==> src/rtl/mips32_exec_decode_pkg.sv <==
// rtl/mips32_exec_decode_pkg.sv - opcode/funct constants and decode encodings for the exec/decode slice
package mips32_exec_decode_pkg;

    localparam int DATA_W = 32;

    localparam logic [5:0] OP_RTYPE = 6'b000000;
    localparam logic [5:0] OP_LW    = 6'b100011;
    localparam logic [5:0] OP_SW    = 6'b101011;
    localparam logic [5:0] OP_ADDI  = 6'b001000;
    localparam logic [5:0] OP_ADDIU = 6'b001001;
    localparam logic [5:0] OP_ANDI  = 6'b001100;
    localparam logic [5:0] OP_ORI   = 6'b001101;
    localparam logic [5:0] OP_BEQ   = 6'b000100;
    localparam logic [5:0] OP_BNE   = 6'b000101;
    localparam logic [5:0] OP_J     = 6'b000010;

    localparam logic [5:0] FN_ADD   = 6'b100000;
    localparam logic [5:0] FN_ADDU  = 6'b100001;
    localparam logic [5:0] FN_SUB   = 6'b100010;
    localparam logic [5:0] FN_SUBU  = 6'b100011;
    localparam logic [5:0] FN_AND   = 6'b100100;
    localparam logic [5:0] FN_OR    = 6'b100101;
    localparam logic [5:0] FN_XOR   = 6'b100110;
    localparam logic [5:0] FN_SLTU  = 6'b101011;
    localparam logic [5:0] FN_SLL   = 6'b000000;
    localparam logic [5:0] FN_SRL   = 6'b000010;

    typedef enum logic [2:0] {
        ALUOP_RTYPE = 3'b000,
        ALUOP_ADD   = 3'b001,
        ALUOP_SUB   = 3'b010,
        ALUOP_AND   = 3'b011,
        ALUOP_OR    = 3'b100
    } alu_op_e;

    typedef enum logic [2:0] {
        ALU_AND  = 3'b000,
        ALU_OR   = 3'b001,
        ALU_ADD  = 3'b010,
        ALU_XOR  = 3'b011,
        ALU_SLL  = 3'b100,
        ALU_SRL  = 3'b101,
        ALU_SUB  = 3'b110,
        ALU_SLTU = 3'b111
    } alu_ctrl_e;

    typedef enum logic [1:0] {
        SRC_RT   = 2'b00,
        SRC_SIMM = 2'b01,
        SRC_ZIMM = 2'b10,
        SRC_ZERO = 2'b11
    } alu_src_e;

    typedef struct packed {
        logic     reg_dest;
        logic     branch;
        logic     jump;
        logic     mem_read;
        logic     mem_write;
        logic     mem_to_reg;
        logic     reg_write;
        alu_src_e alu_src;
        alu_op_e  alu_op;
    } ctrl_t;

endpackage

==> src/rtl/mips32_exec_decode_if.sv <==
// rtl/mips32_exec_decode_if.sv - instruction/operand inputs and registered control/result outputs
interface mips32_exec_decode_if;
    import mips32_exec_decode_pkg::*;

    logic [DATA_W-1:0] instruction;
    logic [DATA_W-1:0] rs_data;
    logic [DATA_W-1:0] rt_data;
    logic              reg_dest;
    logic [4:0]        write_reg;
    logic              branch;
    logic              branch_taken;
    logic              jump;
    logic              mem_read;
    logic              mem_write;
    logic              mem_to_reg;
    logic              reg_write;
    logic [1:0]        alu_src;
    logic [2:0]        alu_op;
    logic [2:0]        alu_ctrl;
    logic [DATA_W-1:0] alu_result;
    logic              zero;

    modport master (
        output instruction, rs_data, rt_data,
        input  reg_dest, write_reg, branch, branch_taken, jump, mem_read, mem_write,
               mem_to_reg, reg_write, alu_src, alu_op, alu_ctrl, alu_result, zero
    );

    modport slave (
        input  instruction, rs_data, rt_data,
        output reg_dest, write_reg, branch, branch_taken, jump, mem_read, mem_write,
               mem_to_reg, reg_write, alu_src, alu_op, alu_ctrl, alu_result, zero
    );
endinterface

==> src/rtl/mips32_alu_core.sv <==
// rtl/mips32_alu_core.sv - combinational 32-bit ALU with zero flag
module mips32_alu_core
    import mips32_exec_decode_pkg::*;
(
    input  logic [DATA_W-1:0] i_a,
    input  logic [DATA_W-1:0] i_b,
    input  alu_ctrl_e         i_alu_ctrl,
    output logic [DATA_W-1:0] o_result,
    output logic              o_zero
);

    always_comb begin
        o_result = '0;
        case (i_alu_ctrl)
            ALU_AND:  o_result = i_a & i_b;
            ALU_OR:   o_result = i_a | i_b;
            ALU_ADD:  o_result = i_a + i_b;
            ALU_XOR:  o_result = i_a ^ i_b;
            ALU_SLL:  o_result = i_a << i_b[4:0];
            ALU_SRL:  o_result = i_a >> i_b[4:0];
            ALU_SUB:  o_result = i_a - i_b;
            ALU_SLTU: o_result = {{(DATA_W-1){1'b0}}, (i_a < i_b)};
            default:  o_result = '0;
        endcase
    end

    assign o_zero = (o_result == '0);

endmodule

==> src/rtl/mips32_exec_decode.sv <==
// rtl/mips32_exec_decode.sv - registered main control, ALU control and ALU execute slice
module mips32_exec_decode
    import mips32_exec_decode_pkg::*;
#(
    parameter int WIDTH = 32
) (
    input  logic               clock,
    input  logic               reset_n,
    mips32_exec_decode_if.slave bus
);

    logic [5:0]       w_op;
    logic [5:0]       w_funct;
    logic [4:0]       w_rt;
    logic [4:0]       w_rd;
    logic [4:0]       w_shamt;
    logic [15:0]      w_imm;
    ctrl_t            w_ctrl;
    alu_ctrl_e        w_alu_ctrl;
    logic             w_is_shift;
    logic [WIDTH-1:0] w_op_a;
    logic [WIDTH-1:0] w_op_b;
    logic [WIDTH-1:0] w_result;
    logic             w_zero;
    logic             w_branch_taken;
    logic [4:0]       w_write_reg;

    ctrl_t            r_ctrl;
    alu_ctrl_e        r_alu_ctrl;
    logic [4:0]       r_write_reg;
    logic             r_branch_taken;
    logic [WIDTH-1:0] r_alu_result;
    logic             r_zero;

    assign w_op    = bus.instruction[31:26];
    assign w_rt    = bus.instruction[20:16];
    assign w_rd    = bus.instruction[15:11];
    assign w_shamt = bus.instruction[10:6];
    assign w_funct = bus.instruction[5:0];
    assign w_imm   = bus.instruction[15:0];

    // Unknown opcodes fall through with every control bit clear so they have no side effects
    always_comb begin
        w_ctrl        = '0;
        w_ctrl.alu_op = ALUOP_ADD;
        case (w_op)
            OP_RTYPE: begin
                w_ctrl.reg_dest  = 1'b1;
                w_ctrl.reg_write = 1'b1;
                w_ctrl.alu_op    = ALUOP_RTYPE;
            end
            OP_LW: begin
                w_ctrl.alu_src    = SRC_SIMM;
                w_ctrl.mem_read   = 1'b1;
                w_ctrl.mem_to_reg = 1'b1;
                w_ctrl.reg_write  = 1'b1;
            end
            OP_SW: begin
                w_ctrl.alu_src   = SRC_SIMM;
                w_ctrl.mem_write = 1'b1;
            end
            OP_ADDI, OP_ADDIU: begin
                w_ctrl.alu_src   = SRC_SIMM;
                w_ctrl.reg_write = 1'b1;
            end
            OP_ANDI: begin
                w_ctrl.alu_src   = SRC_ZIMM;
                w_ctrl.reg_write = 1'b1;
                w_ctrl.alu_op    = ALUOP_AND;
            end
            OP_ORI: begin
                w_ctrl.alu_src   = SRC_ZIMM;
                w_ctrl.reg_write = 1'b1;
                w_ctrl.alu_op    = ALUOP_OR;
            end
            OP_BEQ, OP_BNE: begin
                w_ctrl.branch = 1'b1;
                w_ctrl.alu_op = ALUOP_SUB;
            end
            OP_J:    w_ctrl.jump = 1'b1;
            default: ;
        endcase
    end

    always_comb begin
        w_alu_ctrl = ALU_ADD;
        case (w_ctrl.alu_op)
            ALUOP_RTYPE: begin
                case (w_funct)
                    FN_ADD, FN_ADDU: w_alu_ctrl = ALU_ADD;
                    FN_SUB, FN_SUBU: w_alu_ctrl = ALU_SUB;
                    FN_AND:          w_alu_ctrl = ALU_AND;
                    FN_OR:           w_alu_ctrl = ALU_OR;
                    FN_XOR:          w_alu_ctrl = ALU_XOR;
                    FN_SLTU:         w_alu_ctrl = ALU_SLTU;
                    FN_SLL:          w_alu_ctrl = ALU_SLL;
                    FN_SRL:          w_alu_ctrl = ALU_SRL;
                    default:         w_alu_ctrl = ALU_ADD;
                endcase
            end
            ALUOP_SUB: w_alu_ctrl = ALU_SUB;
            ALUOP_AND: w_alu_ctrl = ALU_AND;
            ALUOP_OR:  w_alu_ctrl = ALU_OR;
            default:   w_alu_ctrl = ALU_ADD;
        endcase
    end

    // Any R-type funct with bit 5 clear is treated as a shift-form operand pair (rt, shamt)
    assign w_is_shift = (w_op == OP_RTYPE) && !w_funct[5];

    always_comb begin
        w_op_a = bus.rs_data;
        w_op_b = '0;
        if (w_is_shift) begin
            w_op_a = bus.rt_data;
            w_op_b = {{(WIDTH-5){1'b0}}, w_shamt};
        end else begin
            case (w_ctrl.alu_src)
                SRC_RT:   w_op_b = bus.rt_data;
                SRC_SIMM: w_op_b = {{(WIDTH-16){w_imm[15]}}, w_imm};
                SRC_ZIMM: w_op_b = {{(WIDTH-16){1'b0}}, w_imm};
                default:  w_op_b = '0;
            endcase
        end
    end

    mips32_alu_core u_alu (
        .i_a        (w_op_a),
        .i_b        (w_op_b),
        .i_alu_ctrl (w_alu_ctrl),
        .o_result   (w_result),
        .o_zero     (w_zero)
    );

    assign w_branch_taken = ((w_op == OP_BEQ) && w_zero) || ((w_op == OP_BNE) && !w_zero);
    assign w_write_reg    = w_ctrl.reg_dest ? w_rd : w_rt;

    always_ff @(posedge clock or negedge reset_n) begin
        if (!reset_n) begin
            r_ctrl         <= '0;
            r_alu_ctrl     <= ALU_AND;
            r_write_reg    <= '0;
            r_branch_taken <= 1'b0;
            r_alu_result   <= '0;
            r_zero         <= 1'b0;
        end else begin
            r_ctrl         <= w_ctrl;
            r_alu_ctrl     <= w_alu_ctrl;
            r_write_reg    <= w_write_reg;
            r_branch_taken <= w_branch_taken;
            r_alu_result   <= w_result;
            r_zero         <= w_zero;
        end
    end

    assign bus.reg_dest     = r_ctrl.reg_dest;
    assign bus.write_reg    = r_write_reg;
    assign bus.branch       = r_ctrl.branch;
    assign bus.branch_taken = r_branch_taken;
    assign bus.jump         = r_ctrl.jump;
    assign bus.mem_read     = r_ctrl.mem_read;
    assign bus.mem_write    = r_ctrl.mem_write;
    assign bus.mem_to_reg   = r_ctrl.mem_to_reg;
    assign bus.reg_write    = r_ctrl.reg_write;
    assign bus.alu_src      = r_ctrl.alu_src;
    assign bus.alu_op       = r_ctrl.alu_op;
    assign bus.alu_ctrl     = r_alu_ctrl;
    assign bus.alu_result   = r_alu_result;
    assign bus.zero         = r_zero;

endmodule

==> src/flat_wrapper.sv <==
// flat-port wrapper written by rule: the top's interface ports become plain ports
module mips32_exec_decode_flat import mips32_exec_decode_pkg::*;
#(
    parameter int WIDTH = 32
)
  (clock, reset_n, bus_instruction, bus_rs_data, bus_rt_data, bus_reg_dest, bus_write_reg, bus_branch, bus_branch_taken, bus_jump, bus_mem_read, bus_mem_write, bus_mem_to_reg, bus_reg_write, bus_alu_src, bus_alu_op, bus_alu_ctrl, bus_alu_result, bus_zero);
  mips32_exec_decode_if bus_i ();
  input  logic clock;
  input  logic reset_n;
  input wire logic [$bits(bus_i.instruction)-1:0] bus_instruction;
  input wire logic [$bits(bus_i.rs_data)-1:0] bus_rs_data;
  input wire logic [$bits(bus_i.rt_data)-1:0] bus_rt_data;
  output wire logic [$bits(bus_i.reg_dest)-1:0] bus_reg_dest;
  output wire logic [$bits(bus_i.write_reg)-1:0] bus_write_reg;
  output wire logic [$bits(bus_i.branch)-1:0] bus_branch;
  output wire logic [$bits(bus_i.branch_taken)-1:0] bus_branch_taken;
  output wire logic [$bits(bus_i.jump)-1:0] bus_jump;
  output wire logic [$bits(bus_i.mem_read)-1:0] bus_mem_read;
  output wire logic [$bits(bus_i.mem_write)-1:0] bus_mem_write;
  output wire logic [$bits(bus_i.mem_to_reg)-1:0] bus_mem_to_reg;
  output wire logic [$bits(bus_i.reg_write)-1:0] bus_reg_write;
  output wire logic [$bits(bus_i.alu_src)-1:0] bus_alu_src;
  output wire logic [$bits(bus_i.alu_op)-1:0] bus_alu_op;
  output wire logic [$bits(bus_i.alu_ctrl)-1:0] bus_alu_ctrl;
  output wire logic [$bits(bus_i.alu_result)-1:0] bus_alu_result;
  output wire logic [$bits(bus_i.zero)-1:0] bus_zero;
  assign bus_i.instruction = bus_instruction;
  assign bus_i.rs_data = bus_rs_data;
  assign bus_i.rt_data = bus_rt_data;
  assign bus_reg_dest = bus_i.reg_dest;
  assign bus_write_reg = bus_i.write_reg;
  assign bus_branch = bus_i.branch;
  assign bus_branch_taken = bus_i.branch_taken;
  assign bus_jump = bus_i.jump;
  assign bus_mem_read = bus_i.mem_read;
  assign bus_mem_write = bus_i.mem_write;
  assign bus_mem_to_reg = bus_i.mem_to_reg;
  assign bus_reg_write = bus_i.reg_write;
  assign bus_alu_src = bus_i.alu_src;
  assign bus_alu_op = bus_i.alu_op;
  assign bus_alu_ctrl = bus_i.alu_ctrl;
  assign bus_alu_result = bus_i.alu_result;
  assign bus_zero = bus_i.zero;
  mips32_exec_decode #(.WIDTH(WIDTH)) u_core (.clock(clock), .reset_n(reset_n), .bus(bus_i));
endmodule
==> config.mk <==
export PLATFORM = ihp-sg13g2
export DESIGN_NAME = mips32_exec_decode_flat
export DESIGN_NICKNAME = d
export VERILOG_FILES = /design/src/rtl/mips32_exec_decode_pkg.sv /design/src/rtl/mips32_exec_decode_if.sv /design/src/rtl/mips32_alu_core.sv /design/src/rtl/mips32_exec_decode.sv /design/src/flat_wrapper.sv
export SDC_FILE = /design/constraint.sdc
export NUM_CORES = 1
export LEC_CHECK = 0
export BUFFER_PORTS_ARGS = -buffer_cell sg13g2_buf_2
export CELL_PAD_IN_SITES_DETAIL_PLACEMENT = 1
export CELL_PAD_IN_SITES_GLOBAL_PLACEMENT = 1
export CORE_ASPECT_RATIO = 0.75
export CORE_UTILIZATION = 30
export CTS_CLUSTER_SIZE = 5
export DETAILED_ROUTE_END_ITERATION = 8
export GPL_ROUTABILITY_DRIVEN = 0
export GPL_TIMING_DRIVEN = 0
export PLACE_DENSITY_LB_ADDON = 0.1
export SLEW_MARGIN = 20
export SYNTH_ARGS = -nofsm -noshare
export SYNTH_HDL_FRONTEND = slang
export SYNTH_HIERARCHICAL = 1
export SYNTH_SLANG_ARGS = --single-unit
==> constraint.sdc <==
create_clock -name clock -period 5.3 [get_ports clock]
set_input_delay 1.06 -clock clock [delete_from_list [all_inputs] [get_ports clock]]
set_output_delay 1.06 -clock clock [all_outputs]
set_load 0.005 [all_outputs]
==> ihp-sg13g2_excerpts/config.mk <==
# Some lines of ihp-sg13g2/config.mk
# A value set with ?= is a default, which the design's own settings replace.
export DONT_USE_CELLS += \
sg13g2_lgcp_1 \
sg13g2_sighold \
sg13g2_slgcp_1 \
sg13g2_dfrbp_2
export IO_PLACER_V ?= Metal2
export IO_PLACER_H ?= Metal3
export CORE_MARGIN ?= 17.5
export PLACE_DENSITY ?= 0.65
export MIN_ROUTING_LAYER    ?= Metal2
export MAX_ROUTING_LAYER    ?= Metal5
==> ihp-sg13g2_excerpts/tech.lef <==
# Some lines of ihp-sg13g2/lef/sg13g2_tech.lef
LAYER Metal1
  TYPE ROUTING ;
  DIRECTION HORIZONTAL ;
  PITCH 0.42 ;
  WIDTH 0.16 ;
END Metal1
LAYER Metal2
  TYPE ROUTING ;
  DIRECTION VERTICAL ;
  PITCH 0.48 ;
  WIDTH 0.20 ;
END Metal2
LAYER Metal3
  TYPE ROUTING ;
  DIRECTION HORIZONTAL ;
  PITCH 0.42 ;
  WIDTH 0.20 ;
END Metal3
LAYER Metal4
  TYPE ROUTING ;
  DIRECTION VERTICAL ;
  PITCH 0.48 ;
  WIDTH 0.20 ;
END Metal4
LAYER Metal5
  TYPE ROUTING ;
  DIRECTION HORIZONTAL ;
  PITCH 0.42 ;
  WIDTH 0.20 ;
END Metal5
# Some lines of ihp-sg13g2/lef/sg13g2_stdcell.lef
SITE CoreSite
  CLASS CORE ;
  SIZE 0.48 BY 3.78 ;
END CoreSite
==> ihp-sg13g2_excerpts/setRC.tcl <==
# Some lines of ihp-sg13g2/setRC.tcl
# kohm/um and pF/um, for estimates until the routed wires are extracted.
set_layer_rc -layer Metal2 -resistance 2.53519E-03 -capacitance 1.69121E-04
set_layer_rc -layer Metal3 -resistance 1.54329E-03 -capacitance 1.82832E-04
set_layer_rc -layer Metal4 -resistance 6.31424E-04 -capacitance 1.66454E-04
set_layer_rc -layer Metal5 -resistance 6.84051E-04 -capacitance 8.57431E-05
set_wire_rc -signal -resistance 2.07259E-03 -capacitance 1.73072E-04
set_wire_rc -clock -resistance 2.48603E-03 -capacitance 1.44812E-04
==> ihp-sg13g2_excerpts/cells.lib <==
/* Excerpt of the cell library that the flow read, with its values unchanged. It holds, for a
   selection of cell families, the type with the most instances after synthesis of run 1. It also
   covers part of the worst setup path after synthesis of run 1. Some of that path's arcs have their
   delay table, with only the index points near the path's slews and loads. Of an arc's conditions,
   only those that set its delay on the path are kept. Further tables are examples, with their first
   few index points only. Everything else is left out. */
/* ihp-sg13g2/lib/sg13g2_stdcell_typ_1p20V_25C.lib */
library (sg13g2_stdcell_typ_1p20V_25C) {
  delay_model : table_lookup;
  capacitive_load_unit (1,pf);
  leakage_power_unit : "1pW";
  time_unit : "1ns";
  voltage_unit : "1V";
  nom_temperature : 25;
  nom_voltage : 1.2;
  operating_conditions (sg13g2_stdcell_typ_1p20V_25C) {
    process : 1;
    temperature : 25;
    voltage : 1.2;
  }
  power_lut_template (POWER_7x7ds1) {
    variable_1 : input_transition_time;
    variable_2 : total_output_net_capacitance;
  }
  lu_table_template (TIMING_DELAY_7x7ds1) {
    variable_1 : input_net_transition;
    variable_2 : total_output_net_capacitance;
  }
  cell (sg13g2_buf_8) {
    area : 23.5872;
    pin (X) {
      direction : "output";
      function : "A";
      timing () {
        related_pin : "A";
        timing_sense : positive_unate;
        timing_type : combinational;
        cell_fall (TIMING_DELAY_7x7ds1) {
          index_1 ("0.0186, 0.0966");
          index_2 ("0.001, 0.1872");
          values ( \
            "0.0630408, 0.128584", \
            "0.100198, 0.166951" \
          );
        }
      }
    }
    pin (A) {
      direction : "input";
      capacitance : 0.00856578;
    }
  }
  cell (sg13g2_mux2_1) {
    area : 18.144;
    cell_leakage_power : 246.339;
    pin (X) {
      direction : "output";
      function : "(!S*A0)+(S*A1)";
      internal_power () {
        related_pin : "S";
        rise_power (POWER_7x7ds1) {
          index_1 ("0.0186, 0.0966");
          index_2 ("0.001, 0.0234");
          values ( \
            "0.00907677, 0.00945737", \
            "0.00898543, 0.00934673" \
          );
        }
      }
    }
    pin (A0) {
      direction : "input";
      capacitance : 0.00278055;
    }
    pin (A1) {
      direction : "input";
      capacitance : 0.00288461;
    }
    pin (S) {
      direction : "input";
      capacitance : 0.00505031;
    }
  }
  cell (sg13g2_nand2_1) {
    area : 7.2576;
    cell_leakage_power : 81.2456;
    pin (Y) {
      direction : "output";
      function : "!(A*B)";
    }
    pin (A) {
      direction : "input";
      capacitance : 0.00288593;
    }
    pin (B) {
      direction : "input";
      capacitance : 0.00297812;
    }
  }
  cell (sg13g2_nand3_1) {
    area : 9.072;
    pin (Y) {
      direction : "output";
      function : "!(A*B*C)";
      timing () {
        related_pin : "A";
        timing_sense : negative_unate;
        timing_type : combinational;
        cell_fall (TIMING_DELAY_7x7ds1) {
          index_1 ("0.0966, 0.174");
          index_2 ("0.001, 0.0234");
          values ( \
            "0.0694206, 0.217081", \
            "0.0856332, 0.252329" \
          );
        }
      }
    }
    pin (A) {
      direction : "input";
      capacitance : 0.00287977;
    }
    pin (B) {
      direction : "input";
      capacitance : 0.00300949;
    }
    pin (C) {
      direction : "input";
      capacitance : 0.00297917;
    }
  }
  cell (sg13g2_nor2_1) {
    area : 7.2576;
    cell_leakage_power : 82.9235;
    pin (Y) {
      direction : "output";
      function : "!(A+B)";
    }
    pin (A) {
      direction : "input";
      capacitance : 0.00304068;
    }
    pin (B) {
      direction : "input";
      capacitance : 0.00291906;
    }
  }
  cell (sg13g2_nor2_2) {
    area : 10.8864;
    pin (Y) {
      direction : "output";
      function : "!(A+B)";
      timing () {
        related_pin : "B";
        timing_sense : negative_unate;
        timing_type : combinational;
        cell_rise (TIMING_DELAY_7x7ds1) {
          index_1 ("0.0186, 0.0966, 0.174");
          index_2 ("0.0234, 0.039, 0.0648");
          values ( \
            "0.0993172, 0.144975, 0.219761", \
            "0.133242, 0.179925, 0.255235", \
            "0.161613, 0.212425, 0.289809" \
          );
        }
      }
    }
    pin (A) {
      direction : "input";
      capacitance : 0.00580332;
    }
    pin (B) {
      direction : "input";
      capacitance : 0.00560432;
    }
  }
  cell (sg13g2_xnor2_1) {
    area : 14.5152;
    pin (Y) {
      direction : "output";
      function : "!(A^B)";
      timing () {
        related_pin : "B";
        timing_sense : positive_unate;
        timing_type : combinational;
        when : "A";
        cell_rise (TIMING_DELAY_7x7ds1) {
          index_1 ("0.0186, 0.0966");
          index_2 ("0.001, 0.0234");
          values ( \
            "0.0680719, 0.134896", \
            "0.100331, 0.168662" \
          );
        }
      }
    }
    pin (A) {
      direction : "input";
      capacitance : 0.00562179;
    }
    pin (B) {
      direction : "input";
      capacitance : 0.00508831;
    }
  }
}
# ---- After elaboration in Yosys (flattened, before gate mapping)
# Cells that the tools add are included.
# W data, S select, Z words.
dict set report op_classes {
  addsub 2
  multipliers 0
  n_div 0
  order_cmp 1
  n_eq_ne 28
  shift 2
  mux 15
  bitwise 3
  n_reduce_logical 17
}
# operator n
set op_table {}
lappend op_table {{$pmux W32 S8} 1}
lappend op_table {{$pmux W32 S3} 1}
lappend op_table {{$mux W32} 2}
lappend op_table {{$eq A6 B6 Y1 const B} 8}
lappend op_table {{$add A32 B32 Y32} 1}
lappend op_table {{$and A32 B32 Y32} 1}
lappend op_table {{$logic_not A32 Y1} 1}
lappend op_table {{$lt A32 B32 Y1} 1}
lappend op_table {{$or A32 B32 Y32} 1}
lappend op_table {{$shl A32 B5 Y32} 1}
lappend op_table {{$shr A32 B5 Y32} 1}
lappend op_table {{$sub A32 B32 Y32} 1}
lappend op_table {{$xor A32 B32 Y32} 1}
lappend op_table {{$eq A6 B4 Y1 const B} 4}
lappend op_table {{$pmux W3 S4} 2}
lappend op_table {{$pmux W3 S7} 1}
lappend op_table {{$eq A3 B3 Y1 const B} 5}
lappend op_table {{$eq A3 B2 Y1 const B} 4}
lappend op_table {{$eq A6 B2 Y1 const B} 2}
lappend op_table {{$eq A6 B3 Y1 const B} 2}
lappend op_table {{$logic_not A6 Y1} 2}
lappend op_table {{$logic_not A3 Y1} 2}
lappend op_table {{$mux W1} 6}
lappend op_table {{$reduce_or A2 Y1} 3}
lappend op_table {{other kinds (11)} 14}
dict set report totals {
  reg_bits 53
  latchBits 0
  ramBits 0
  mem_bits_ro 0
  inputBits 98
  output_inout_bits 54
  wordCells 81
  memories 0
}

# ---- Longest topological paths before layout
# Gate-level depths: netlist of run 1.
dict set report depth {
  ltp_word 12
  depth_mapped 32
  ltp_nobuf 22
}

# ---- Modules after synthesis
# Netlist of run 1, hierarchy kept.
# mod instances cells_per_inst area_per_inst_um2 seq_area_each_um2
set by_module_without_submodules {}
lappend by_module_without_submodules {mips32_alu_core 1 1555 16414.7 0.0}
lappend by_module_without_submodules {mips32_exec_decode 1 246 4713.5 2596.4}

# ---- Worst setup path after synthesis of run 1
# Ideal clock, no wire load.
dict set report synth_path {
  path_kind {input to register}
  startpoint {input port bus_instruction[29]}
  endpoint {register u_core.r_branch_taken, in the netlist u_core/bus.branch_taken}
  setup_time_ps 119
  t_arrival_ps 4598
  required_ps 5181
  setup_slack_ps 584
  stages 30
  path_buffers 9
  cell_sequence {buf_8 or4_1 or3_1 buf_4 nor2_2 buf_2 a22oi_1 buf_16 nand2b_2 a221oi_1 buf_2 nor4_2 or4_1 buf_8 or3_2 buf_8 and4_1 a221oi_1 buf_2 or4_1 buf_8 a21oi_2 a221oi_1 nand3_1 nor4_2 nand4_1 nor4_2 and4_1 xnor2_1 nor2_1}
}
dict set report synth_via {
  elab_chain_cells 12
  elab_cells_between_ends 48
  classes_between {add/sub: 2; order compare: 1; eq/ne: 20; shift: 2; mux: 7; bitwise: 3; reduce/logical: 13}
}
# item line
set synth_lines {}
lappend synth_lines {{from (decl)} flat_wrapper.sv:10} ;# input wire logic [$bits(bus_i.instruction)-1:0] bus_instruction;
lappend synth_lines {{$eq A6 B4 Y1 or $eq A6 B6 Y1 (tied branches)} mips32_exec_decode.sv:46} ;# case (w_op)
lappend synth_lines {{$reduce_or A4 Y1 (no line) or $reduce_or A2 Y1 (tied branches)} -}
lappend synth_lines {{$pmux W2 S2} mips32_exec_decode.sv:46}
lappend synth_lines {{$eq A2 B2 Y1 (tied with other cells)} mips32_exec_decode.sv:118} ;# case (w_ctrl.alu_src)
lappend synth_lines {{$pmux W32 S3} mips32_exec_decode.sv:118}
lappend synth_lines {{$mux W32 *} mips32_exec_decode.sv:114} ;# if (w_is_shift) begin
lappend synth_lines {{net u_core.w_op_b[4]} mips32_exec_decode.sv:22} ;# logic [WIDTH-1:0] w_op_b;
lappend synth_lines {{$sub A32 B32 Y32 (tied with other cells)} mips32_alu_core.sv:21} ;# ALU_SUB: o_result = i_a - i_b;
lappend synth_lines {{$pmux W32 S8 *} mips32_alu_core.sv:14} ;# case (i_alu_ctrl)
lappend synth_lines {{$logic_not A32 Y1 *} mips32_alu_core.sv:27} ;# assign o_zero = (o_result == '0);
lappend synth_lines {{net u_core.w_zero} mips32_exec_decode.sv:24} ;# logic w_zero;
lappend synth_lines {{$logic_not A1 Y1} mips32_exec_decode.sv:135} ;# assign w_branch_taken = ((w_op == OP_BEQ) && w_zero) || ((w_op == OP_BNE) && !w_zero);
lappend synth_lines {{$logic_and A1 B1 Y1} mips32_exec_decode.sv:135}
lappend synth_lines {{$logic_or A1 B1 Y1 *} mips32_exec_decode.sv:135}
lappend synth_lines {{net u_core.w_branch_taken} mips32_exec_decode.sv:25} ;# logic w_branch_taken;
lappend synth_lines {{to (signal assigned)} mips32_exec_decode.sv:150} ;# r_branch_taken <= w_branch_taken;
lappend synth_lines {{to (decl)} mips32_exec_decode.sv:31} ;# logic r_branch_taken;
# The timed path passes the listed nets; every way through them passes the cells marked *.

# ---- Final worst setup path of run 1
# Ends and elaborated chain as after synthesis.

# ---- Cells and area after synthesis of run 1, for the excerpt's cell types
# cell_type n area_um2
set synth_cells_by_type {}
lappend synth_cells_by_type {nand2_1 181 1313.6}
lappend synth_cells_by_type {nor2_1 171 1241.0}
lappend synth_cells_by_type {mux2_1 157 2848.6}
lappend synth_cells_by_type {nand3_1 59 535.2}
lappend synth_cells_by_type {xnor2_1 28 406.4}
lappend synth_cells_by_type {buf_8 17 401.0}
lappend synth_cells_by_type {nor2_2 8 87.1}
lappend synth_cells_by_type {{other types (34)} 1180 14295.2}
lappend synth_cells_by_type {{all cells} 1801 21128.2}

# ---- Cell delays on the worst setup path before layout of run 1
# Ideal clock, no wire load.
dict set report synth_path_start {
  path_kind {input to register}
  port_arrival_ns 1.0600
}
# cell_type arc edges input_transition_ns fanout load_pF arc_delay_ns
set synth_path_arcs {}
lappend synth_path_arcs {buf_8 A->X fall->fall 0.0000 10 0.0290 0.0640}
lappend synth_path_arcs {or4_1 A->X fall->fall 0.0258 2 0.0054 0.2057}
lappend synth_path_arcs {or3_1 C->X fall->fall 0.0496 1 0.0036 0.1326}
lappend synth_path_arcs {buf_4 A->X fall->fall 0.0361 10 0.0421 0.0995}
lappend synth_path_arcs {nor2_2 B->Y fall->rise 0.0467 5 0.0375 0.1531}
lappend synth_path_arcs {buf_2 A->X rise->rise 0.1712 10 0.0303 0.1633}
lappend synth_path_arcs {a22oi_1 A2->Y rise->fall 0.0756 1 0.0168 0.1410}
lappend synth_path_arcs {buf_16 A->X fall->fall 0.1229 8 0.0241 0.1127}
lappend synth_path_arcs {nand2b_2 A_N->Y fall->fall 0.0244 3 0.0116 0.1110}
lappend synth_path_arcs {a221oi_1 B2->Y fall->rise 0.0498 1 0.0027 0.1338}
lappend synth_path_arcs {buf_2 A->X rise->rise 0.1044 4 0.0138 0.1159}
lappend synth_path_arcs {nor4_2 B->Y rise->fall 0.0430 2 0.0055 0.0443}
lappend synth_path_arcs {{(+6 left out)} - - - - - -}
lappend synth_path_arcs {buf_2 A->X rise->rise 0.1034 4 0.0147 0.1170}
lappend synth_path_arcs {or4_1 B->X rise->rise 0.0446 1 0.0087 0.1041}
lappend synth_path_arcs {buf_8 A->X rise->rise 0.0494 4 0.0150 0.0763}
lappend synth_path_arcs {a21oi_2 A2->Y rise->fall 0.0225 4 0.0114 0.0644}
lappend synth_path_arcs {a221oi_1 B2->Y fall->rise 0.0618 2 0.0058 0.1666}
lappend synth_path_arcs {nand3_1 A->Y rise->fall 0.1434 1 0.0054 0.1101}
lappend synth_path_arcs {nor4_2 D->Y fall->rise 0.0883 1 0.0031 0.0970}
lappend synth_path_arcs {nand4_1 C->Y rise->fall 0.0958 1 0.0054 0.1400}
lappend synth_path_arcs {nor4_2 D->Y fall->rise 0.1036 1 0.0025 0.0975}
lappend synth_path_arcs {and4_1 C->X rise->rise 0.0930 2 0.0065 0.1832}
lappend synth_path_arcs {xnor2_1 B->Y rise->rise 0.0541 1 0.0030 0.0887}
lappend synth_path_arcs {nor2_1 B->Y rise->fall 0.0608 1 0.0014 0.0347}
dict set report synth_capture {
  t_arrival_ns 4.5979
  required_ns 5.1815
  setup_slack_ns 0.5836
}

==> reports/qor.txt, run 1 <==
outcome -> finished, violations left
violated checks -> setup timing
static leakage power -> 2570 nW
post-layout instance area -> 0.0274 mm²
post-detailed-route count of antenna-violating nets -> 0
CTS buffer count -> 9
max-slew violations -> 0
maxcap violations -> 0
number of non-filler instances in the completed layout -> 2,350
largest stage delay on the critical path -> 310 ps
Iteration-0 DRC Markers -> 1,123
fraction of power spent switching nets -> 0.374
pin count of the biggest net entering global routing -> 9
combinational share of power -> 0.554
Internal Pwr Total -> 1.42 mW
global-route wire length before repair -> 139,000 µm
CTS sink cnt -> 53
row count -> 60
data arrival time of the worst path -> 5890 ps
final hold violation count -> 0
Slew Limit Headroom -> 0.735
wire length on Metal2 -> 40,900 µm
nature of the critical path endpoint -> register
share of the yosys chip area belonging to registers -> 0.123
CP dominant cell by count -> buf_16
combined area of all synthesized cells -> 0.0211 mm²
Syn Inst Count -> 1,801
transition at the pin with the smallest max-transition slack -> 664 ps
count of unique library cells instantiated by Yosys -> 41
number of global-route vias before repair -> 16,703
Metal4 routed WL -> 5760 µm
post-synth net total -> 1,899
setup slack after layout -> -523 ps
well tap count -> 0
critical path required time -> 5370 ps
unrepaired setup endpoints after global routing -> true
startpoint type of the worst setup path -> input pin
horizontal die dimension -> 341 µm
post-detailed-placement half-perimeter wirelength -> 79,700 µm
CTS HTree Levels -> 3
average wire length per cell after detail routing -> 42.0 µm
total of warnings raised by yosys -> 5
flip-flop count of the largest register after layout -> 32
TNS Setup -> -1780 ps
critical path class -> in2reg
Metal3 layer wire length in the routed design -> 50,100 µm
Starting Density -> 0.305
largest cells by area after synthesis -> mux2_1 (13%), dfrbpq_1 (12%), a21oi_1 (6.7%)
number of top-level design ports -> 152
number of hold-repair buffers added at the cts stage -> 0
worst-path fanout max -> 8
relative contribution of the clock network to total power -> 0.174
post-route total power -> 2.27 mW
Cell Count Post-Placement -> 2,088
Nets -> 2,447
switching power of the nets -> 850 µW
Layout Utilization -> 0.395
Worst path slowest cell -> nand4_1
global route overflow -> 0
maximum frequency from static timing analysis -> 172 MHz
Tightest Hold Check Type -> in2reg
Post-Place Cell Area -> 0.0235 mm²
count of antenna diodes in the layout -> 0
TritonCTS clock tree -> done
area of the core -> 0.0693 mm²
maximum count of clock buffers along a single path -> 2
#FFs+latches synth -> 53
share of final-layout standard cells stronger than drive strength 1 -> 0.192
final clock period utilization by the worst path -> 1.10
portion of synthesized cell area occupied by the leading cell type -> 0.135
clock slew at the register clock pins of the worst setup and hold paths -> 30 ps
final setup violation count -> 4
number of max-fanout violations in the final report -> 0
I/O Buffers -> 144
All-Layer GR Usage -> 0.141
layout-stage area growth over the synthesis result -> 29.7%
post-synth top area cell -> mux2_1
time the worst path needs with I/O delays and setup -> 5820 ps
worst supply voltage drop on vdd -> 6.12 mV
Avg Synthesized Cell Area -> 11.7 µm²
die area -> 0.0904 mm²
total number of vias -> 16,028
Clock Root Buffer -> buf_16
DRC violations left -> 0
drt via density -> 6.82
cell area power density -> 82.9 mW/mm²
Detailed Route WL -> 98,600 µm
antenna violations before repair -> 0
sequential cell fraction of total power -> 0.272
TritonRoute pass-1 iters -> 5
die boundary height -> 265 µm
==> cell usage in the layout (no fill, tap or decap), drive strengths merged, types with 28 or more instances in the layout <==
cell / netlist / routed
buf: 234 / 780
nand2: 182 / 182
nor2: 179 / 179
a21oi: 160 / 160
mux2: 157 / 157
o21ai: 155 / 155
inv: 61 / 64
a22oi: 60 / 60
nand3: 59 / 59
nor2b: 55 / 55
nor3: 55 / 55
dfrbpq: 53 / 53
a221oi: 51 / 51
nand2b: 49 / 49
and2: 41 / 41
a21o: 36 / 36
nor4: 29 / 29
xnor2: 28 / 28
==> final cells by class <==
type	instances	area, µm²
clock buffers	9	408
plain buffers	224	2600
clock inverters	3	16.3
repair buffers	547	5330
inverters	61	347
fillers	5256	41900
multi-input cells	1453	16100
flip-flops and latches	53	2600
==> critical path: cells and delay by family <==
family | cells | cell delay [ps]
AOI/OAI and AO/OA | 6 | 690
xor gates and xnor gates | 1 | 120
buffers and inverters | 12 | 1010
muxes | 2 | 450
and+or+nand+nor | 13 | 2560
==> power by group through the flow <==
stage	clock network (mW)	logic, mW	registers (mW)
final	0.396	1.26	0.618
after global placement	0	0.978	0.623
after global routing	0.417	1.34	0.621
after detailed placement	0	1.02	0.623
after CTS	0.403	1.20	0.619
after floorplan	0	0.644	0.626
==> stage by stage <==
stage | worst slack [ps] | hold slack [ps]
final | -523 | 1030
after detailed placement | -2460 | 1180
after global placement | -1210 | 1200
after global routing | -707 | 961
after CTS | -299 | 963
after floorplan | 584 | 1130
==> path summary, 6_finish.rpt <==
check | startpoint | to | slack, ps | depth (start not counted)
min in group asynchronous | reset_n | u_core/bus.alu_result[22]$_DFF_PN0_ | 1330 | 2
setup / recovery | bus_instruction[29] | u_core/bus.branch_taken$_DFF_PN0_ | -520 | 34
max in group asynchronous | reset_n | u_core/bus.alu_ctrl[0]$_DFF_PN0_ | 2930 | 6
hold / removal | bus_instruction[30] | u_core/bus.reg_write$_DFF_PN0_ | 1030 | 2
==> synth_stat cells <==
library cell,number
nand2_1,181
nor2_1,171
mux2_1,157
a21oi_1,155
o21ai_1,155
buf_1,144
a22oi_1,60
nand3_1,59
inv_1,58
nor2b_1,54
dfrbpq_1,53
nor3_1,52
a221oi_1,51
nand2b_1,48
buf_2,47
and2_1,41
a21o_1,36
xnor2_1,28
nand4_1,27
buf_4,25
or2_1,25
mux4_1,22
nor4_1,22
or4_1,21
xor2_1,20
buf_8,17
or3_1,17
nand3b_1,9
and3_1,8
nor2_2,8
nor4_2,7
and4_1,6
a21oi_2,5
inv_2,3
nor3_2,3
and3_2,1
buf_16,1
nand2_2,1
nand2b_2,1
nor2b_2,1
or3_2,1
==> logic make-up after synthesis <==
kind of cell / count (synthesis) / synth area share
flops: 53 / 0.123
simple gates: 764 / 0.322
compound gates: 462 / 0.224
xor+xnor: 48 / 0.0330
mux: 179 / 0.174
buf+inv: 295 / 0.124
==> per-layer routing <==
| metal | vias to the layer above | part of all wire | track usage |
|---|---|---|---|
| Metal3 | 735 | 0.51 | 0.259 |
| Metal4 | 71 | 0.058 | 0.0109 |
| Metal1 | 7503 | - | - |
| Metal2 | 7719 | 0.41 | 0.287 |
| Metal5 | - | 0.019 | 0.00740 |
==> timing repair <==
item,in CTS,in global routing
pin swaps,69,23
endpoints found under the setup margin,27,6
hold endpoints to repair,0,0
resized for setup,271,14
setup buffers,248,21
Note: power is estimated with default switching activity, not from simulation.
==> run 2: changes to the inputs <==
==> constraint.sdc (replaced) <==
create_clock -name clock -period 5 [get_ports clock]
set_input_delay 1 -clock clock [delete_from_list [all_inputs] [get_ports clock]]
set_output_delay 1 -clock clock [all_outputs]
set_load 0.005 [all_outputs]
==> run 2 against run 1 <==
Compared with the run above: the run still ends with setup timing unresolved; sequential power rose by 6.0%; critical path depth is 1 lower; total power grew 6.1%; utilization is 0.073 points higher; die area unchanged; flip-flop and latch count did not move; highest routed layer unchanged.
==> reports/qor.txt, run 2 (synthesis gave the netlist of run 1 again) <==
outcome -> finished, violations left
violated checks -> setup timing
number of max-fanout violations in the final report -> 0 (unchanged)
critical path class -> in2reg
All-Layer GR Usage -> 0.141 (unchanged)
static leakage power -> 2570 nW (-0.10%)
max-slew violations -> 0 (unchanged)
die boundary height -> 265 µm (unchanged)
cell area power density -> 87.8 mW/mm² (+5.9%)
CTS sink cnt -> 53 (unchanged)
count of antenna diodes in the layout -> 0 (unchanged)
sequential cell fraction of total power -> 0.272 (about the same)
maximum frequency from static timing analysis -> 173 MHz
CTS HTree Levels -> 3 (unchanged)
post-route total power -> 2.41 mW (+6.1%)
final setup violation count -> 5 (+1)
number of global-route vias before repair -> 16,702 (-0.0060%)
highest-count cells in the layout ignoring fill and taps -> buf_1 (410), buf_2 (241), nand2_1 (178)
TritonCTS clock tree -> done
I/O Buffers -> 144 (unchanged)
startpoint type of the worst setup path -> input pin
DRC violations left -> 0 (unchanged)
worst supply voltage drop on vdd -> 2.43 mV (-60%)
largest stage delay on the critical path -> 310 ps (about the same)
final clock period utilization by the worst path -> 1.16
Internal Pwr Total -> 1.51 mW (+6.1%)
Starting Density -> 0.305 (unchanged)
flip-flop count of the largest register after layout -> 32 (unchanged)
global route overflow -> 0 (unchanged)
share of final-layout standard cells stronger than drive strength 1 -> 0.195 (+0.00332)
filler cell count -> 5,255 (-0.019%)
combinational share of power -> 0.553 (about the same)
pin count of the biggest net entering global routing -> 9 (unchanged)
maxcap violations -> 0 (unchanged)
clock slew at the register clock pins of the worst setup and hold paths -> 30 ps (about the same)
well tap count -> 0 (unchanged)
Iteration-0 DRC Markers -> 1,130 (+0.62%)
CTS buffer count -> 9 (unchanged)
Nets -> 2,448 (+0.041%)
number of top-level design ports -> 152 (unchanged)
Cell Count Post-Placement -> 2,088 (unchanged)
post-route worst hold slack -> 962 ps (-63.6 ps)
antenna violations before repair -> 0 (unchanged)
transition at the pin with the smallest max-transition slack -> 667 ps (+2.96 ps)
global-route wire length before repair -> 139,000 µm (unchanged)
worst-path fanout max -> 8 (unchanged)
horizontal die dimension -> 341 µm (unchanged)
most frequent standard cell in the layout excluding fill and tap cells -> buf_1
fraction of power spent switching nets -> 0.374 (about the same)
time the worst path needs with I/O delays and setup -> 5780 ps
area of the core -> 0.0693 mm² (unchanged)
critical path required time -> 5070 ps (-300 ps)
total number of vias -> 15,934 (-0.59%)
number of hold-repair buffers added at the cts stage -> 0 (unchanged)
relative contribution of the clock network to total power -> 0.175 (about the same)
unrepaired setup endpoints after global routing -> true
post-detailed-placement half-perimeter wirelength -> 79,700 µm (unchanged)
final hold violation count -> 0 (unchanged)
setup slack after layout -> -776 ps (-253 ps)
post-placement worst setup slack -> -2700 ps (-240 ps)
Clock Root Buffer -> buf_16
maximum count of clock buffers along a single path -> 2 (unchanged)
Slew Limit Headroom -> 0.734 (-0.00118)
Detailed Route WL -> 98,600 µm (about the same)
sequential standard cell area -> 0.00260 mm² (unchanged)
drt via density -> 6.78 (-0.63%)
layout-stage area growth over the synthesis result -> 30.0%
Tightest Hold Check Type -> in2reg
Worst path slowest cell -> nand4_1
multi-input logic area -> 0.0161 mm² (+0.19%)
post-detailed-route count of antenna-violating nets -> 0 (unchanged)
nature of the critical path endpoint -> register
number of non-filler instances in the completed layout -> 2,351 (+0.043%)
data arrival time of the worst path -> 5840 ps (-50 ps)
average wire length per cell after detail routing -> 42.0 µm (about the same)
row count -> 60 (unchanged)
hold path cells -> 2 (unchanged)
TritonRoute pass-1 iters -> 5 (unchanged)
switching power of the nets -> 901 µW (+6.0%)
die area -> 0.0904 mm² (unchanged)
## run 2: changes by cell type in the layout (fill, tap and decap cells not counted), sizes merged
cell  previous run  this run
buf            780       781
## run 2: area by class of cell
class	count	area share
inverter	61	0.0126
sequential	53	0.0945
multi-input combinational	1453	0.588
clock inverter	3	0.000595
buffer	224	0.0947
clock buffer	9	0.0149
timing repair buffer	548	0.195
## run 2: final timing paths
check | from | end | slack [ps]
max in group asynchronous | reset_n | u_core/bus.alu_ctrl[0]$_DFF_PN0_ | 2710
hold / removal | bus_instruction[30] | u_core/bus.reg_write$_DFF_PN0_ | 960
min in group asynchronous | reset_n | u_core/bus.alu_result[22]$_DFF_PN0_ | 1280
setup / recovery | bus_instruction[26] | u_core/bus.branch_taken$_DFF_PN0_ | -780
## run 2: timing repair
action	4_1_cts	5_1_grt
endpoints found under the setup margin	32	12
gates resized for setup	271	19
setup buffers	248	27
gates cloned	0	0
pin swaps	69	29
## run 2: power groups by stage
stage | clock, mW | sequential [mW] | combinational (mW)
floorplan | 0 | 0.664 | 0.683
global placement | 0 | 0.661 | 1.04
detailed placement | 0 | 0.660 | 1.08
CTS | 0.427 | 0.656 | 1.27
global route | 0.442 | 0.658 | 1.42
finish | 0.421 | 0.655 | 1.33
## run 2: per-layer routing
| layer | part of all wire | global-route usage | wire [µm] | vias to the layer above |
|---|---|---|---|---|
| Metal4 | 0.062 | 0.0109 | 6070 | 63 |
| Metal1 | - | - | - | 7505 |
| Metal2 | 0.41 | 0.287 | 40500 | 7687 |
| Metal3 | 0.51 | 0.259 | 50300 | 679 |
| Metal5 | 0.017 | 0.00740 | 1720 | - |
## run 2: critical path: cells and delay by family
| kind | cells | cell delay, ps |
|---|---|---|
| buffers and inverters | 11 | 980 |
| AND/OR/NAND/NOR | 13 | 2610 |
| XOR/XNOR | 1 | 120 |
| AO/OA/AOI/OAI | 6 | 680 |
| multiplexers | 2 | 430 |
## run 2: metrics by stage
step | instance area (µm²) | util | TNS (ps)
floorplan | 21100 | - | 0
global placement | 22400 | 0.324 | -3300
detailed placement | 23500 | 0.339 | -25860
CTS | 27300 | 0.393 | -1740
global route | 27500 | 0.396 | -3940
finish | 27500 | 0.396 | -2760
==> run 3: changes to the inputs <==
==> constraint.sdc (replaced) <==
create_clock -name clock -period 5.18 [get_ports clock]
set_input_delay 1.036 -clock clock [delete_from_list [all_inputs] [get_ports clock]]
set_output_delay 1.036 -clock clock [all_outputs]
set_load 0.005 [all_outputs]
==> run 3 against run 2 <==
Compared with the run above: clock power fell by 4%; worst hold slack better by 35 ps; the flow still finishes with violations (setup timing); worst setup slack better by 190 ps; final cell count barely moved; combinational power shrank 3%; utilization fell by 0.055 points; critical path type unchanged; global-route usage unchanged; design area fell by 0.14%.
==> reports/qor.txt, run 3 (synthesis gave the netlist of run 1 again) <==
nature of the critical path endpoint -> register
crit-path leading delay family -> simple AND/OR/NAND/NOR gates
global route overflow -> 0 (unchanged)
number of hold-repair buffers added at the cts stage -> 0 (unchanged)
TNS Setup -> -2090 ps (+674 ps)
count of antenna diodes in the layout -> 0 (unchanged)
worst supply voltage drop on vdd -> 2.33 mV (-3.9%)
die boundary height -> 265 µm (unchanged)
data arrival time of the worst path -> 5830 ps (about the same)
worst-path fanout max -> 8 (unchanged)
Starting Density -> 0.305 (unchanged)
post-detailed-route count of antenna-violating nets -> 0 (unchanged)
share of final-layout standard cells stronger than drive strength 1 -> 0.193 (-0.00247)
pin count of the biggest net entering global routing -> 9 (unchanged)
time the worst path needs with I/O delays and setup -> 5770 ps
setup slack after layout -> -586 ps (+190 ps)
number of max-fanout violations in the final report -> 0 (unchanged)
multi-input logic area -> 0.0161 mm² (-0.12%)
unrepaired setup endpoints after global routing -> true
layout-stage area growth over the synthesis result -> 29.8%
well tap count -> 0 (unchanged)
critical path required time -> 5250 ps (+180 ps)
Clock Root Buffer -> buf_16
average wire length per cell after detail routing -> 42.0 µm (+0.11%)
Metal4 routed WL -> 5760 µm (-5.0%)
total number of vias -> 16,065 (+0.82%)
sequential standard cell area -> 0.00260 mm² (unchanged)
cell area power density -> 84.9 mW/mm² (-3.4%)
max-slew violations -> 0 (unchanged)
I/O Buffers -> 144 (unchanged)
largest stage delay on the critical path -> 290 ps (-20 ps)
CTS buffer count -> 9 (unchanged)
Tightest Hold Check Type -> in2reg
die area -> 0.0904 mm² (unchanged)
violated checks -> setup timing
TritonCTS clock tree -> done
CP bufs+invs -> 11 (unchanged)
global-route wire length before repair -> 139,000 µm (unchanged)
clock slew at the register clock pins of the worst setup and hold paths -> 30 ps (about the same)
CTS sink cnt -> 53 (unchanged)
final hold violation count -> 0 (unchanged)
number of global-route vias before repair -> 16,703 (+0.0060%)
final clock period utilization by the worst path -> 1.11
highest-count cells in the layout ignoring fill and taps -> buf_1 (412), buf_2 (239), nand2_1 (178)
Iteration-0 DRC Markers -> 1,092 (-3.4%)
number of top-level design ports -> 152 (unchanged)
Metal3 layer wire length in the routed design -> 50,100 µm (-0.47%)
final setup violation count -> 4 (-1)
maximum count of clock buffers along a single path -> 2 (unchanged)
filler cell count -> 5,259 (+0.076%)
TritonRoute pass-1 iters -> 5 (unchanged)
post-detailed-placement half-perimeter wirelength -> 79,700 µm (unchanged)
top routing layer in use -> Metal5
outcome -> finished, violations left
Nets -> 2,447 (-0.041%)
critical path class -> in2reg
Detailed Route WL -> 98,700 µm (about the same)
drt via density -> 6.84 (+0.87%)
Slew Limit Headroom -> 0.752 (+0.0185)
wire length on Metal2 -> 41,000 µm (+1.2%)
static leakage power -> 2570 nW (about the same)
horizontal die dimension -> 341 µm (unchanged)
flip-flop count of the largest register after layout -> 32 (unchanged)
antenna violations before repair -> 0 (unchanged)
area of the core -> 0.0693 mm² (unchanged)
post-route total power -> 2.33 mW (-3.5%)
DRC violations left -> 0 (unchanged)
Worst path slowest cell -> nand4_1
maximum frequency from static timing analysis -> 173 MHz
All-Layer GR Usage -> 0.141 (unchanged)
most frequent standard cell in the layout excluding fill and tap cells -> buf_1
startpoint type of the worst setup path -> input pin
transition at the pin with the smallest max-transition slack -> 621 ps (-46.3 ps)
post-placement worst setup slack -> -2560 ps (+144 ps)
CTS HTree Levels -> 3 (unchanged)
maxcap violations -> 0 (unchanged)
row count -> 60 (unchanged)
==> run 3: cell types whose count changed in the layout (fill, tap and decap cells not counted) <==
cell and delta:
buf_1 +2, buf_2 -2, nor3_1 +2, nor3_2 -2, a21oi_1 +1, a21oi_2 -1
buf_4 -1
==> run 3: path summary, 6_finish.rpt <==
path	start	end	slack [ps]	depth (start not counted)
min in group asynchronous	reset_n	u_core/bus.alu_result[22]$_DFF_PN0_	1300	2
max in group asynchronous	reset_n	u_core/bus.alu_ctrl[0]$_DFF_PN0_	2820	6
worst min-delay path	bus_instruction[30]	u_core/bus.reg_write$_DFF_PN0_	1000	2
worst max-delay path	bus_instruction[26]	u_core/bus.branch_taken$_DFF_PN0_	-590	33
==> run 3: layout make-up <==
type                            instances  share of cell area
Multi-Input combinational cell       1453               0.588
Timing Repair Buffer                  547               0.195
Buffer                                224              0.0948
Sequential cell                        53              0.0947
Clock buffer                            9              0.0149
Inverter                               61              0.0126
Clock inverter                          3            0.000595
==> run 3: repair_timing <==
action                                  4_1_cts  5_1_grt
pin swaps                                    69       24
endpoints found under the setup margin       30        8
cloned                                        0        0
setup buffers                               248       23
resized for setup                           271       15
==> run 3: layer usage <==
layer   global-route usage  vias up
Metal1                   -     7507
Metal2               0.287     7728
Metal3               0.259      756
Metal4              0.0109       74
Metal5             0.00740        -
==> run 3: report_power, final <==
group          total [mW]  internal (mW)  switching (mW)
logic                1.29          0.575           0.713
registers           0.633          0.625         0.00817
clock network       0.406          0.255           0.149
total                2.33           1.45           0.870
==> run 3: metrics by stage <==
step	hold WS (ps)	util	std cells	area, µm²
after floorplan	1100	-	1801	21100
after global placement	1180	0.324	1945	22400
after detailed placement	1160	0.339	2088	23500
after CTS	939	0.393	2339	27300
after global routing	937	0.395	2350	27400
final	997	0.395	2350	27400
